## src/rtl/cpu_sequencer_if.sv

```systemverilog
// rtl/cpu_sequencer_if.sv - instruction fetch handshake between sequencer and program memory path
// The sequencer is the master: it requests and addresses, memory answers with the byte.
interface cpu_sequencer_if #(
   parameter int PC_WIDTH = 8
);
   logic                fetch_req;
   logic [PC_WIDTH-1:0] pc;
   logic                instr_valid;
   logic [7:0]          instruction;

   modport master (
      output fetch_req,
      output pc,
      input  instr_valid,
      input  instruction
   );

   modport slave (
      input  fetch_req,
      input  pc,
      output instr_valid,
      output instruction
   );
endinterface

```

## src/rtl/cpu_sequencer.sv

```systemverilog
// rtl/cpu_sequencer.sv - instruction-cycle FSM with program counter, run/step, halt and retire count
// Phase outputs decode from the state register only; instr_done is the lone ena-dependent output.
module cpu_sequencer #(
   parameter int PC_WIDTH  = 8,
   parameter int CNT_WIDTH = 16
) (
   input  logic                 clk,
   input  logic                 rst_n,
   input  logic                 ena,
   input  logic                 run,
   input  logic                 step,
   cpu_sequencer_if.master      fetch,
   output logic [2:0]           state,
   output logic                 ctrl_en,
   output logic                 instr_done,
   output logic                 halted,
   output logic [CNT_WIDTH-1:0] instr_count
);

   localparam logic [7:0] OP_NOP  = 8'h00;
   localparam logic [7:0] OP_HALT = 8'hFF;

   localparam logic [2:0] CODE_FETCH     = 3'b000;
   localparam logic [2:0] CODE_DECODE    = 3'b001;
   localparam logic [2:0] CODE_EXECUTE   = 3'b010;
   localparam logic [2:0] CODE_WRITEBACK = 3'b011;
   localparam logic [2:0] CODE_OUTPUT    = 3'b100;

   typedef enum logic [2:0] {
      ST_IDLE,
      ST_FETCH,
      ST_DECODE,
      ST_EXECUTE,
      ST_WRITEBACK,
      ST_OUTPUT,
      ST_HALT
   } seq_state_t;

   seq_state_t           state_q;
   seq_state_t           state_d;
   logic [PC_WIDTH-1:0]  pc_q;
   logic [CNT_WIDTH-1:0] count_q;
   logic                 fetch_accept;
   logic                 retire;

   assign fetch_accept = ena && (state_q == ST_FETCH) && fetch.instr_valid;
   assign retire       = ena && (state_q == ST_OUTPUT);

   always_ff @(posedge clk or negedge rst_n) begin
      if (!rst_n) begin
         state_q <= ST_IDLE;
      end else if (ena) begin
         state_q <= state_d;
      end
   end

   always_comb begin
      state_d = state_q;
      case (state_q)
         ST_IDLE: begin
            if (run || step) begin
               state_d = ST_FETCH;
            end
         end
         ST_FETCH: begin
            if (fetch.instr_valid) begin
               state_d = ST_DECODE;
            end
         end
         ST_DECODE: begin
            state_d = (fetch.instruction == OP_HALT) ? ST_HALT : ST_EXECUTE;
         end
         // NOP has nothing to write back, so it goes straight to OUTPUT
         ST_EXECUTE: begin
            state_d = (fetch.instruction == OP_NOP) ? ST_OUTPUT : ST_WRITEBACK;
         end
         ST_WRITEBACK: begin
            state_d = ST_OUTPUT;
         end
         ST_OUTPUT: begin
            state_d = run ? ST_FETCH : ST_IDLE;
         end
         ST_HALT: begin
            state_d = ST_HALT;
         end
         default: begin
            state_d = ST_IDLE;
         end
      endcase
   end

   always_ff @(posedge clk or negedge rst_n) begin
      if (!rst_n) begin
         pc_q <= '0;
      end else if (fetch_accept) begin
         pc_q <= pc_q + 1'b1;
      end
   end

   // Saturate rather than wrap so a long run never reports a small count
   always_ff @(posedge clk or negedge rst_n) begin
      if (!rst_n) begin
         count_q <= '0;
      end else if (retire && (count_q != {CNT_WIDTH{1'b1}})) begin
         count_q <= count_q + 1'b1;
      end
   end

   always_comb begin
      state           = CODE_FETCH;
      ctrl_en         = 1'b0;
      fetch.fetch_req = 1'b0;
      case (state_q)
         ST_FETCH: begin
            state           = CODE_FETCH;
            ctrl_en         = 1'b1;
            fetch.fetch_req = 1'b1;
         end
         ST_DECODE: begin
            state   = CODE_DECODE;
            ctrl_en = 1'b1;
         end
         ST_EXECUTE: begin
            state   = CODE_EXECUTE;
            ctrl_en = 1'b1;
         end
         ST_WRITEBACK: begin
            state   = CODE_WRITEBACK;
            ctrl_en = 1'b1;
         end
         ST_OUTPUT: begin
            state   = CODE_OUTPUT;
            ctrl_en = 1'b1;
         end
         default: begin
            state   = CODE_FETCH;
            ctrl_en = 1'b0;
         end
      endcase
   end

   assign fetch.pc    = pc_q;
   assign instr_count = count_q;
   assign halted      = (state_q == ST_HALT);
   assign instr_done  = retire;

endmodule
```

## src/flat_wrapper.sv

```systemverilog
// flat-port wrapper written by rule: the top's interface ports become plain ports
module cpu_sequencer_flat 
#(
   parameter int PC_WIDTH  = 8,
   parameter int CNT_WIDTH = 16
)
  (clk, rst_n, ena, run, step, state, ctrl_en, instr_done, halted, instr_count, fetch_fetch_req, fetch_pc, fetch_instr_valid, fetch_instruction);
  cpu_sequencer_if #(.PC_WIDTH(PC_WIDTH)) fetch_i ();
  input  logic clk;
  input  logic rst_n;
  input  logic ena;
  input  logic run;
  input  logic step;
  output logic [2:0] state;
  output logic ctrl_en;
  output logic instr_done;
  output logic halted;
  output logic [CNT_WIDTH-1:0] instr_count;
  output wire logic [$bits(fetch_i.fetch_req)-1:0] fetch_fetch_req;
  output wire logic [$bits(fetch_i.pc)-1:0] fetch_pc;
  input wire logic [$bits(fetch_i.instr_valid)-1:0] fetch_instr_valid;
  input wire logic [$bits(fetch_i.instruction)-1:0] fetch_instruction;
  assign fetch_fetch_req = fetch_i.fetch_req;
  assign fetch_pc = fetch_i.pc;
  assign fetch_i.instr_valid = fetch_instr_valid;
  assign fetch_i.instruction = fetch_instruction;
  cpu_sequencer #(.PC_WIDTH(PC_WIDTH), .CNT_WIDTH(CNT_WIDTH)) u_core (.clk(clk), .rst_n(rst_n), .ena(ena), .run(run), .step(step), .fetch(fetch_i), .state(state), .ctrl_en(ctrl_en), .instr_done(instr_done), .halted(halted), .instr_count(instr_count));
endmodule
```

## config.mk

```make
export PLATFORM = ihp-sg13g2
export DESIGN_NAME = cpu_sequencer_flat
export DESIGN_NICKNAME = d
export VERILOG_FILES = /design/src/rtl/cpu_sequencer_if.sv /design/src/rtl/cpu_sequencer.sv /design/src/flat_wrapper.sv
export SDC_FILE = /design/constraint.sdc
export NUM_CORES = 1
export LEC_CHECK = 0
export ABC_AREA = 0
export BUFFER_PORTS_ARGS = -buffer_cell sg13g2_buf_2
export CORE_UTILIZATION = 47
export DETAILED_ROUTE_END_ITERATION = 7
export PLACE_DENSITY = 0.77
export SLEW_MARGIN = 25
export SYNTH_ARGS = -nofsm -noshare
export SYNTH_HDL_FRONTEND = slang
export SYNTH_SLANG_ARGS = --single-unit
```

## constraint.sdc

```tcl
create_clock -name clk -period 1.04 [get_ports clk]
set_input_delay 0.208 -clock clk [delete_from_list [all_inputs] [get_ports clk]]
set_output_delay 0.208 -clock clk [all_outputs]
set_load 0.005 [all_outputs]
```

# --- After elaboration in Yosys (flattened, before gate mapping) ---
# Index checks and enable logic that the tools add are counted.
op_classes:
  n_addsub: 2
  n_mux: 9
  reduce_logical: 9
  n_eq_ne: 10
op_table:
  columns: ["op", "n"]
  rows:
  - ["case mux 3 bit (7 select lines)", 1]
  - ["adder 16 x 1 -> 16 bit, second input constant", 1]
  - ["inequality test 16 bit, second input constant", 1]
  - ["case mux 3 bit (4 select lines)", 1]
  - ["== test 3 bit, second input constant", 3]
  - ["two-way mux 3 bit", 3]
  - ["adder 8 x 1 -> 8 bit, second input constant", 1]
  - ["== test 8 bit, second input constant", 1]
  - ["zero test 8 bit", 1]
  - ["== test 3 x 2 -> 1 bit, second input constant", 2]
  - ["OR reduction 5 bit", 1]
  - ["logical AND 1 bit", 4]
  - ["two-way mux 1 bit", 4]
  - ["== test 3 x 1 -> 1 bit, second input constant", 1]
  - ["zero test 3 bit", 1]
  - ["AND reduction 3 bit", 1]
  - ["inequality test 2 x 1 -> 1 bit, second input constant", 1]
  - ["inequality test 2 bit, second input constant", 1]
  - ["logical OR 1 bit", 1]
totals:
  out_inout_bits: 31
  register_bits: 27
  word_cells: 33
  in_bits: 14

# --- Logic depth before layout (Yosys ltp) ---
# Gate-level depths: netlist of run 1.
logic_depth:
  ltp_word: 3
  ltp_mapped: 6
  mapped_depth_nobuf: 5

# --- Worst setup path after synthesis of run 1 ---
# Ideal clock, no wire load.
synth_timing:
  kind: "register to register"
  start: "register u_core.count_q[4], in the netlist u_core.instr_count[4]"
  end: "register u_core.count_q[10], in the netlist u_core.instr_count[10]"
  path_stages_with_launch: 6
  t_required_ps: 917
  setup_time_ps: 123
  synth_period_minus_slack_ps: 1132
  path_slack_ps: -92
  path_buffers: 0
  arrival_time_ps: 1009
  path_cell_list: "dfrbpq_1 > nand4_1 > nor4_2 > nand3_1 > nor2_2 > xor2_1"
synth_between:
  elab_chain_cells: 2
  elab_cells_between_ends: 3
  cone_classes: "add/sub: 1; eq/ne: 1; reduce/logical: 1"
synth_rtl:
  columns: ["item", "line_no", "text"]
  rows:
  - ["start: declaration", "cpu_sequencer.sv:42", "logic [CNT_WIDTH-1:0] count_q;"]
  - ["start signal: assignment", "cpu_sequencer.sv:105", "count_q <= count_q + 1'b1;"]
  - ["parallel branches: the longest is 2 deep, another holds adder 16 x 1 -> 16 bit", null, null]
# Parallel ways; which one is timed is not known.
# A chain may end at the register's enable or synchronous reset.

# --- Worst setup path after layout of run 1 ---
layout_timing:
  start: "register u_core.count_q[10], in the netlist u_core.instr_count[10]"
  end: "register u_core.count_q[7], in the netlist u_core.instr_count[7]"
layout_between:
  elab_chain_cells: 2
layout_rtl:
  columns: ["item", "line_no", "text"]
  rows:
  - ["inequality test 16 bit", "cpu_sequencer.sv:104", "end else if (retire && (count_q != {CNT_WIDTH{1'b1}})) begin"]
  - ["logical AND 1 bit", "cpu_sequencer.sv:104", null]
# Every way passes these cells.

==> results of run 1 <==
[flip-flops by register name, indices dropped and copies added, names as in the netlist]
name and flops:
u_core.state_q 3, u_core.fetch.pc 8, u_core.instr_count 16
[Yosys cell counts]
| library cell | count | area [sq um] |
|---|---|---|
| xor2_1 | 4 | 58.1 |
| nand3b_1 | 1 | 12.7 |
| nor2_2 | 1 | 10.9 |
| nand4_1 | 11 | 120 |
| inv_1 | 5 | 27.2 |
| nor2_1 | 11 | 79.8 |
| dfrbpq_1 | 27 | 1320 |
| and2_1 | 7 | 63.5 |
| buf_8 | 1 | 23.6 |
| nor3_2 | 1 | 16.3 |
| xnor2_1 | 13 | 189 |
| nand2_1 | 11 | 79.8 |
| nor2b_1 | 4 | 36.3 |
| nand3_1 | 7 | 63.5 |
| nor4_2 | 2 | 43.5 |
| nand2b_2 | 1 | 14.5 |
| o21ai_1 | 5 | 45.4 |
| mux2_1 | 2 | 36.3 |
| a21oi_1 | 8 | 72.6 |
| and4_1 | 2 | 29.0 |
| buf_1 | 2 | 14.5 |
| a21o_1 | 2 | 25.4 |
| nor4_1 | 3 | 32.7 |
| nor3_1 | 4 | 36.3 |
| and3_1 | 3 | 38.1 |
| nand2b_1 | 2 | 18.1 |
[worst reg2reg max path, stage by stage, from the launching register on]
cell and delay (ns):
dfrbpq_1 0.18, and4_1 0.18, buf_1 0.08, nand4_1 0.17, nand3_1 0.15, buf_1 0.12, xnor2_1 0.09
[metal layers]
layer   routed length, microns  vias to the layer above
Metal5                       0                        -
Metal2                    2910                      582
Metal1                       -                      708
Metal4                     129                        0
Metal3                    2180                       27
[worst paths after layout]
path / startpoint / to / slack, ns / depth (start not counted)
max in group asynchronous: rst_n / u_core.instr_count[7] / 0.52 / 2
max reg2reg: u_core.instr_count[10] / u_core.instr_count[7] / -0.06 / 6
min in group clk: fetch_instruction[6] / u_core.state_q[0] / 0.23 / 4
min: rst_n / u_core.instr_count[4] / 0.22 / 1
min reg2reg: u_core.fetch.pc[7] / u_core.fetch.pc[7] / 0.28 / 1
max: u_core.instr_count[10] / u_core.instr_count[7] / -0.06 / 6
[area by class of cell]
cell class,instances,area [sq um]
clock buffers,6,79.8
clock inverters,1,5.44
fillers,233,1430
inverters,5,29.0
multi-input cells,105,1180
flip-flops and latches,27,1330
repair buffers,95,876
[power breakdown]
| group | switching [mW] | internal [mW] |
|---|---|---|
| Sequential | 0.102 | 1.67 |
| Clock | 0.210 | 0.191 |
| Combinational | 0.485 | 0.621 |
| Total | 0.797 | 2.48 |
[metrics by stage]
stage               power, mW  util (%)  hold WS [ns]  instance area, sq um  setup TNS [ns]
global route             3.44      71.0         0.211                  3500           -2.13
CTS                      3.23      69.6         0.215                  3430          -0.151
floorplan                2.23         -         0.268                  2520          -0.188
finish                   3.28      71.0         0.218                  3500          -0.260
detailed placement       2.62      64.9         0.274                  3200          -0.572
global placement         2.58      64.9         0.269                  3200          -0.208
[timing repair]
item,CTS,global route
endpoints found under the setup margin,13,28
hold buffers,0,0
pin swaps,7,8
setup buffers,5,4
gates resized for setup,22,8
[cells by family after synthesis]
group,Yosys count
muxes,2
xor gates and xnor gates,17
and+or+nand+nor,71
DFF,27
buffers and inverters,8
AOI/OAI and AO/OA,15
==> metrics.cfg, run 1 <==
[run]
cap_viol_max_count = 0

[power_and_ir_drop]
ir_drop_mv = 9.67
power_density_nw_per_um2 = 937
p_leak_nw = 113

[floorplanning]
rows = 18
die_h_microns = 108
core_sq_um = 4930
die_w_microns = 108
pin_count = 45
dieArea_sq_um = 11700
taps = 0
initial_core_util_pct = 50.9

[layout]
diodes = 0
final_common_cell = buf_2
synthToLayoutAreaGrowth_pct = 39.5
drive_gt1_share_pct = 35.1
layout.nets = 253
final_cell_mix = buf_2 (50), buf_1 (39), dfrbpq_1 (22), xnor2_1 (13), nand4_1 (11)
fin_cells = 239

[yosys]
ys_seq_area_share_pct = 52.7
yosys.area_share.xor_xnor_pct = 9.83
synth_cell_types = 26
syn-cell-area_sq_um = 2510
yosys_warnings = 1
synthMuxAreaShare_pct = 1.45
syn_inst = 140
syn-num-nets = 154
synth-simple-area-share_pct = 27.7
synth_compound_area_share_pct = 5.71
ys_ff_latch = 27
syn_area_per_cell_sq_um = 17.9
synth_comb_area_leader = simple AND/OR/NAND/NOR gates

[critical_path]
path_common_cell = buf_1
crit_type = reg2reg
cp_max_fo = 3
path_buf_inv = 2
critPathSlowestCell = dfrbpq_1
crit_family = simple AND/OR/NAND/NOR gates
end_kind = flip-flop
max_stage_delay_ns = 0.18
cp_data_required_time_ns = 1.11
arrival_ns = 1.17
path_cells = and4_1, buf_1, nand4_1, nand3_1, buf_1, xnor2_1
start_kind = flip-flop

[sta]
maxSlewHeadroom_pct = 90.8
period_needed_ns = 1.10
slew_viol_final = 0
setup_viol = 8
finClkSkew_ns = 0.00643
rsz0062_at_grt = true
setup_slack_ns = -0.0582
final_hold_viol_count = 0
max_clock_freq_mhz = 911
drv_fanout = 0
worst_pin_slew_ns = 0.232
finalCritPeriodShare_pct = 106

[clock_network]
clock_path_buffers = 2
clockRootBuffer = buf_4
cts_buffers = 5
clk_latency_ns = 0.20
tritoncts = done
clock_sinks = 27
clk_pin_slew_worst_paths_ns = 0.05
cts_htree_levels = 2

[detailed_routing]
vias = 1317
first_iter_violations = 78
drc = 0
postRouteAntennaNets = 0
routed_wl_microns = 5220
viasPerCell = 5.51
drt-pass1-iter-count = 4
wl_per_cell_microns = 21.9

[global_routing]
globalRoutemetal3Util_pct = 9.58
grt-busiest-layer = Metal2
gr-usage-metal4_pct = 0
grt_usage_pct = 6.15
grt_max_degree = 9
grt_overflow = 0
grt_pass1_vias = 1307
antenna_found_initial = 0
use_metal2_pct = 15.8
grt_pass1_wl_microns = 8140

[place]
dp_hpwl_microns = 4070
gp_congestion = 0.585
port_buffers = 44
placedCellCount = 224
dp_slack_ns = -0.0855

[run_status]
outcome = finished, violations left
violations = setup timing

[worst_hold_path]
hold_path.class = in2async

Power figures use the tool's default switching activity.
==> run 2: changes to the inputs <==
--- a/config.mk
+++ b/config.mk
@@ -10,6 +10,7 @@
 export CORE_UTILIZATION = 47
 export DETAILED_ROUTE_END_ITERATION = 7
 export PLACE_DENSITY = 0.77
+export SKIP_LAST_GASP = 1
 export SLEW_MARGIN = 25
 export SYNTH_ARGS = -nofsm -noshare
 export SYNTH_HDL_FRONTEND = slang
==> metrics.cfg, run 2 (synthesis results as in run 1) <==
[critical_path]
path_buf_inv = 2
crit_type = reg2reg
reg2reg_from = u_core.instr_count[10]
r2r_slack_ns = -0.06
crit_family = simple AND/OR/NAND/NOR gates
cp_data_required_time_ns = 1.11
path_cells = and4_1, buf_1, nand4_1, nand3_1, buf_1, xnor2_1
cp_max_fo = 3
path_depth = 6
max_stage_delay_ns = 0.18
arrival_ns = 1.17
ff2ff_path_depth = 6
critPathSlowestCell = dfrbpq_1
path_common_cell = buf_1
timing.rr.end = u_core.instr_count[7]
end_kind = flip-flop
start_kind = flip-flop

[layout]
layout.nets = 260
final_cell_mix = buf_2 (53), buf_1 (41), dfrbpq_1 (21), xnor2_1 (13), nand4_1 (11)
utilization_pct = 73.5
regArea_sq_um = 1330
drive_gt1_share_pct = 36.6
final_common_cell = buf_2
largest_register_ffs = 16
synthToLayoutAreaGrowth_pct = 44.4
fin_area_sq_um = 3620
fillers = 223
diodes = 0
multi_input_area_sq_um = 1180

[sta]
period_needed_ns = 1.10
finalCritPeriodShare_pct = 106
worst_pin_slew_ns = 0.230
max_clock_freq_mhz = 911
slew_viol_final = 0
maxSlewHeadroom_pct = 90.8
final_hold_viol_count = 0
rsz0062_at_grt = true
finClkSkew_ns = 0.00736
setup_slack_ns = -0.0575
setup_viol = 8
drv_fanout = 0

[floorplanning]
dieArea_sq_um = 11700
taps = 0
initial_core_util_pct = 50.9
pin_count = 45
core_sq_um = 4930
rows = 18
die_w_microns = 108
die_h_microns = 108

[detailed_routing]
first_iter_violations = 90
vias = 1380
wl_metal4_microns = 135
routed_wl_microns = 5370
viasPerCell = 5.61
drt-pass1-iter-count = 4
metal3WireLength_microns = 2250
wl_metal2_microns = 2990
drc = 0
wl_per_cell_microns = 21.8
postRouteAntennaNets = 0

[power_and_ir_drop]
ir_drop_mv = 9.84
power_density_nw_per_um2 = 955
p_leak_nw = 109

[clock_network]
cts_buffers = 5
clk_pin_slew_worst_paths_ns = 0.05
clk_latency_ns = 0.20
clock_path_buffers = 2
tritoncts = done
clock_sinks = 27
clockRootBuffer = buf_4
cts_htree_levels = 2
ctsHoldBuffers = 0

[place]
placed_cell_area_sq_um = 3200
dp_slack_ns = -0.0855
port_buffers = 44
dp_hpwl_microns = 4070
gp_congestion = 0.585

[global_routing]
grt_overflow = 0
grt_pass1_wl_microns = 8140
grt_pass1_vias = 1307
antenna_found_initial = 0
grt_max_degree = 9
grt_usage_pct = 6.15

[run_status]
outcome = finished, violations left
violations = setup timing

[run]
cap_viol_max_count = 0

[worst_hold_path]
hold_path.class = in2async

## run 2: final cells by class
cell class | count | share of cell area, %
clock buffers | 6 | 2.20
clock inverters | 1 | 0.150
inverters | 5 | 1.10
multi-input cells | 105 | 32.5
flip-flops and latches | 27 | 36.8
repair buffers | 102 | 27.2
## run 2: power by group
| group | total (mW) | internal [mW] | switching (mW) |
|---|---|---|---|
| clock network | 0.399 | 0.191 | 0.208 |
| logic | 1.28 | 0.747 | 0.533 |
| registers | 1.78 | 1.67 | 0.108 |
| total | 3.46 | 2.61 | 0.848 |
## run 2: metrics by stage
stage	power, mW	TNS [ns]	std cells	hold WS [ns]
after floorplan	2.23	-0.188	140	0.268
after global placement	2.58	-0.208	224	0.269
after detailed placement	2.62	-0.572	224	0.274
after CTS	3.22	-0.158	236	0.215
after global routing	3.62	-1.99	246	0.211
final	3.46	-0.268	246	0.220
## run 2: how the worst max path moves through the flow
stage                             endpoint  slack (ns)                   start
floorplan           u_core.instr_count[10]       -0.07   u_core.instr_count[4]
global placement    u_core.instr_count[12]       -0.05                     ena
detailed placement   u_core.instr_count[8]       -0.09                     ena
CTS                               state[0]       -0.05       u_core.state_q[2]
global route        u_core.instr_count[10]       -0.21   u_core.instr_count[5]
finish               u_core.instr_count[7]       -0.06  u_core.instr_count[10]
## run 2: layer usage
layer | global-route usage (%) | share of wire (%) | up-vias
Metal5 | 0 | 0 | -
Metal4 | 0 | 2.5 | 0
Metal2 | 15.8 | 56 | 625
Metal1 | - | - | 725
Metal3 | 9.58 | 42 | 30
## run 2: what timing repair did
item | in CTS | in global routing
setup buffers | 5 | 10
endpoints found under the setup margin | 13 | 28
pin swaps | 7 | 15
gates resized for setup | 21 | 19
hold endpoints to repair | 0 | 0
==> run 3: changes to the inputs <==
--- a/config.mk
+++ b/config.mk
@@ -7,6 +7,7 @@
 export LEC_CHECK = 0
 export ABC_AREA = 0
 export BUFFER_PORTS_ARGS = -buffer_cell sg13g2_buf_2
+export CORE_ASPECT_RATIO = 1.25
 export CORE_UTILIZATION = 47
 export DETAILED_ROUTE_END_ITERATION = 7
 export PLACE_DENSITY = 0.77
==> metrics.cfg, run 3 (synthesis results as in run 1) <==
[floorplanning]
rows = 21
core_sq_um = 5140
taps = 0
die_h_microns = 117
dieArea_sq_um = 11700
die_w_microns = 100
initial_core_util_pct = 48.8
pin_count = 45

[place]
gp_congestion = 0.596
placedCellCount = 223
dp_hpwl_microns = 4150
placed_cell_area_sq_um = 3200
port_buffers = 44

[detailed_routing]
wl_metal4_microns = 91
routed_wl_microns = 5280
drt-pass1-iter-count = 4
wl_metal2_microns = 3110
drc = 0
viasPerCell = 5.54
wl_per_cell_microns = 22.0
first_iter_violations = 83
vias = 1329
postRouteAntennaNets = 0
metal3WireLength_microns = 2070

[sta]
rsz0062_at_grt = true
max_clock_freq_mhz = 917
fin_setup_tns_ns = -0.257
period_needed_ns = 1.09
setup_viol = 9
drv_fanout = 0
worst_pin_slew_ns = 0.211
slew_viol_final = 0
maxSlewHeadroom_pct = 91.6
setup_slack_ns = -0.0501
final_hold_viol_count = 0
finClkSkew_ns = 0.00415
finalCritPeriodShare_pct = 105

[clock_network]
cts_buffers = 5
clock_sinks = 27
ctsHoldBuffers = 0
tritoncts = done
clk_latency_ns = 0.20
clock_path_buffers = 2
clk_pin_slew_worst_paths_ns = 0.05
clockRootBuffer = buf_4
cts_htree_levels = 2

[layout]
synthToLayoutAreaGrowth_pct = 43.5
final_common_cell = buf_2
layout.nets = 253
drive_gt1_share_pct = 37.5
regArea_sq_um = 1330
diodes = 0
fin_cells = 240
final_cell_mix = buf_2 (51), buf_1 (37), dfrbpq_1 (21), xnor2_1 (13), nand4_1 (11)
multi_input_area_sq_um = 1180
largest_register_ffs = 16
fin_area_sq_um = 3600
fillers = 237

[power_and_ir_drop]
switching_share_pct = 24.3
intPower_mw = 2.58
p_leak_nw = 124
power_frac_seq_pct = 52.1
ir_drop_mv = 5.91
power_frac_comb_pct = 35.8
p_sw_mw = 0.827
power_density_nw_per_um2 = 946
clkPwrFrac_pct = 12.1

[critical_path]
start_kind = flip-flop
end_kind = flip-flop
cp_max_fo = 4
arrival_ns = 1.17
cp_data_required_time_ns = 1.12
crit_type = reg2reg

[run_status]
outcome = finished, violations left
violations = setup timing

[global_routing]
antenna_found_initial = 0
grt_max_degree = 9
grt_usage_pct = 6.31
grt_pass1_vias = 1320
grt_overflow = 0
grt_pass1_wl_microns = 8290

[run]
cap_viol_max_count = 0

[worst_hold_path]
hold_path.class = in2async

[run 3: cell count changes in the layout (fill, tap and decap cells not counted), sizes merged]
cell / change
buf: -6
[run 3: final timing paths]
kind                            slack [ns]  cells after the start                endpoint                  start
worst max-delay path                 -0.05                      5   u_core.instr_count[8]  u_core.instr_count[5]
worst min-delay path                  0.25                      1   u_core.instr_count[5]                  rst_n
worst max register to register       -0.05                      5   u_core.instr_count[8]  u_core.instr_count[5]
worst min register to register        0.29                      1      u_core.fetch.pc[7]     u_core.fetch.pc[7]
max in group asynchronous             0.55                      2  u_core.instr_count[10]                  rst_n
min in group clk                      0.26                      4       u_core.state_q[0]   fetch_instruction[6]
[run 3: power by group through the flow]
stage / Clock (mW) / Sequential [mW] / Combinational, mW
4_1_cts: 0.421 / 1.76 / 1.02
2_1_floorplan: 0 / 1.80 / 0.429
3_5_place_dp: 0 / 1.78 / 0.852
3_3_place_gp: 0 / 1.77 / 0.808
5_1_grt: 0.465 / 1.79 / 1.31
6_report: 0.412 / 1.77 / 1.22
[run 3: area by class of cell]
| class | count | area share, % |
|---|---|---|
| clock inverter | 1 | 0.151 |
| sequential | 27 | 37.0 |
| multi-input combinational | 105 | 32.8 |
| clock buffer | 7 | 2.42 |
| timing repair buffer | 95 | 26.5 |
| inverter | 5 | 1.11 |
[run 3: what timing repair did]
| action | in CTS | in global routing |
|---|---|---|
| resized for setup | 16 | 24 |
| setup buffers | 1 | 8 |
| endpoints found under the setup margin | 10 | 27 |
| pin swaps | 3 | 15 |
[run 3: stage by stage]
step           hold slack [ns]  worst slack [ns]  util (%)  total power, mW
6_report                 0.249           -0.0501      70.0             3.40
5_1_grt                  0.245            -0.133      70.0             3.57
3_5_place_dp             0.282           -0.0762      62.2             2.63
4_1_cts                  0.249           -0.0514      65.9             3.20
3_3_place_gp             0.270           -0.0441      62.2             2.58
2_1_floorplan            0.268           -0.0721         -             2.23
[run 3: routing by layer]
metal   global-route usage, %  part of all wire, %  vias to the layer above
Metal5                      0                    0                        -
Metal4                      0                  1.7                        0
Metal3                   9.00                   39                       24
Metal2                   17.0                   59                      592
Metal1                      -                    -                      713
[run 3: critical path, stage by stage (launching register included)]
cell      delay [ns]
dfrbpq_2        0.19
nand4_1         0.18
nor4_2          0.20
buf_2           0.15
nand4_1         0.14
xnor2_1         0.11
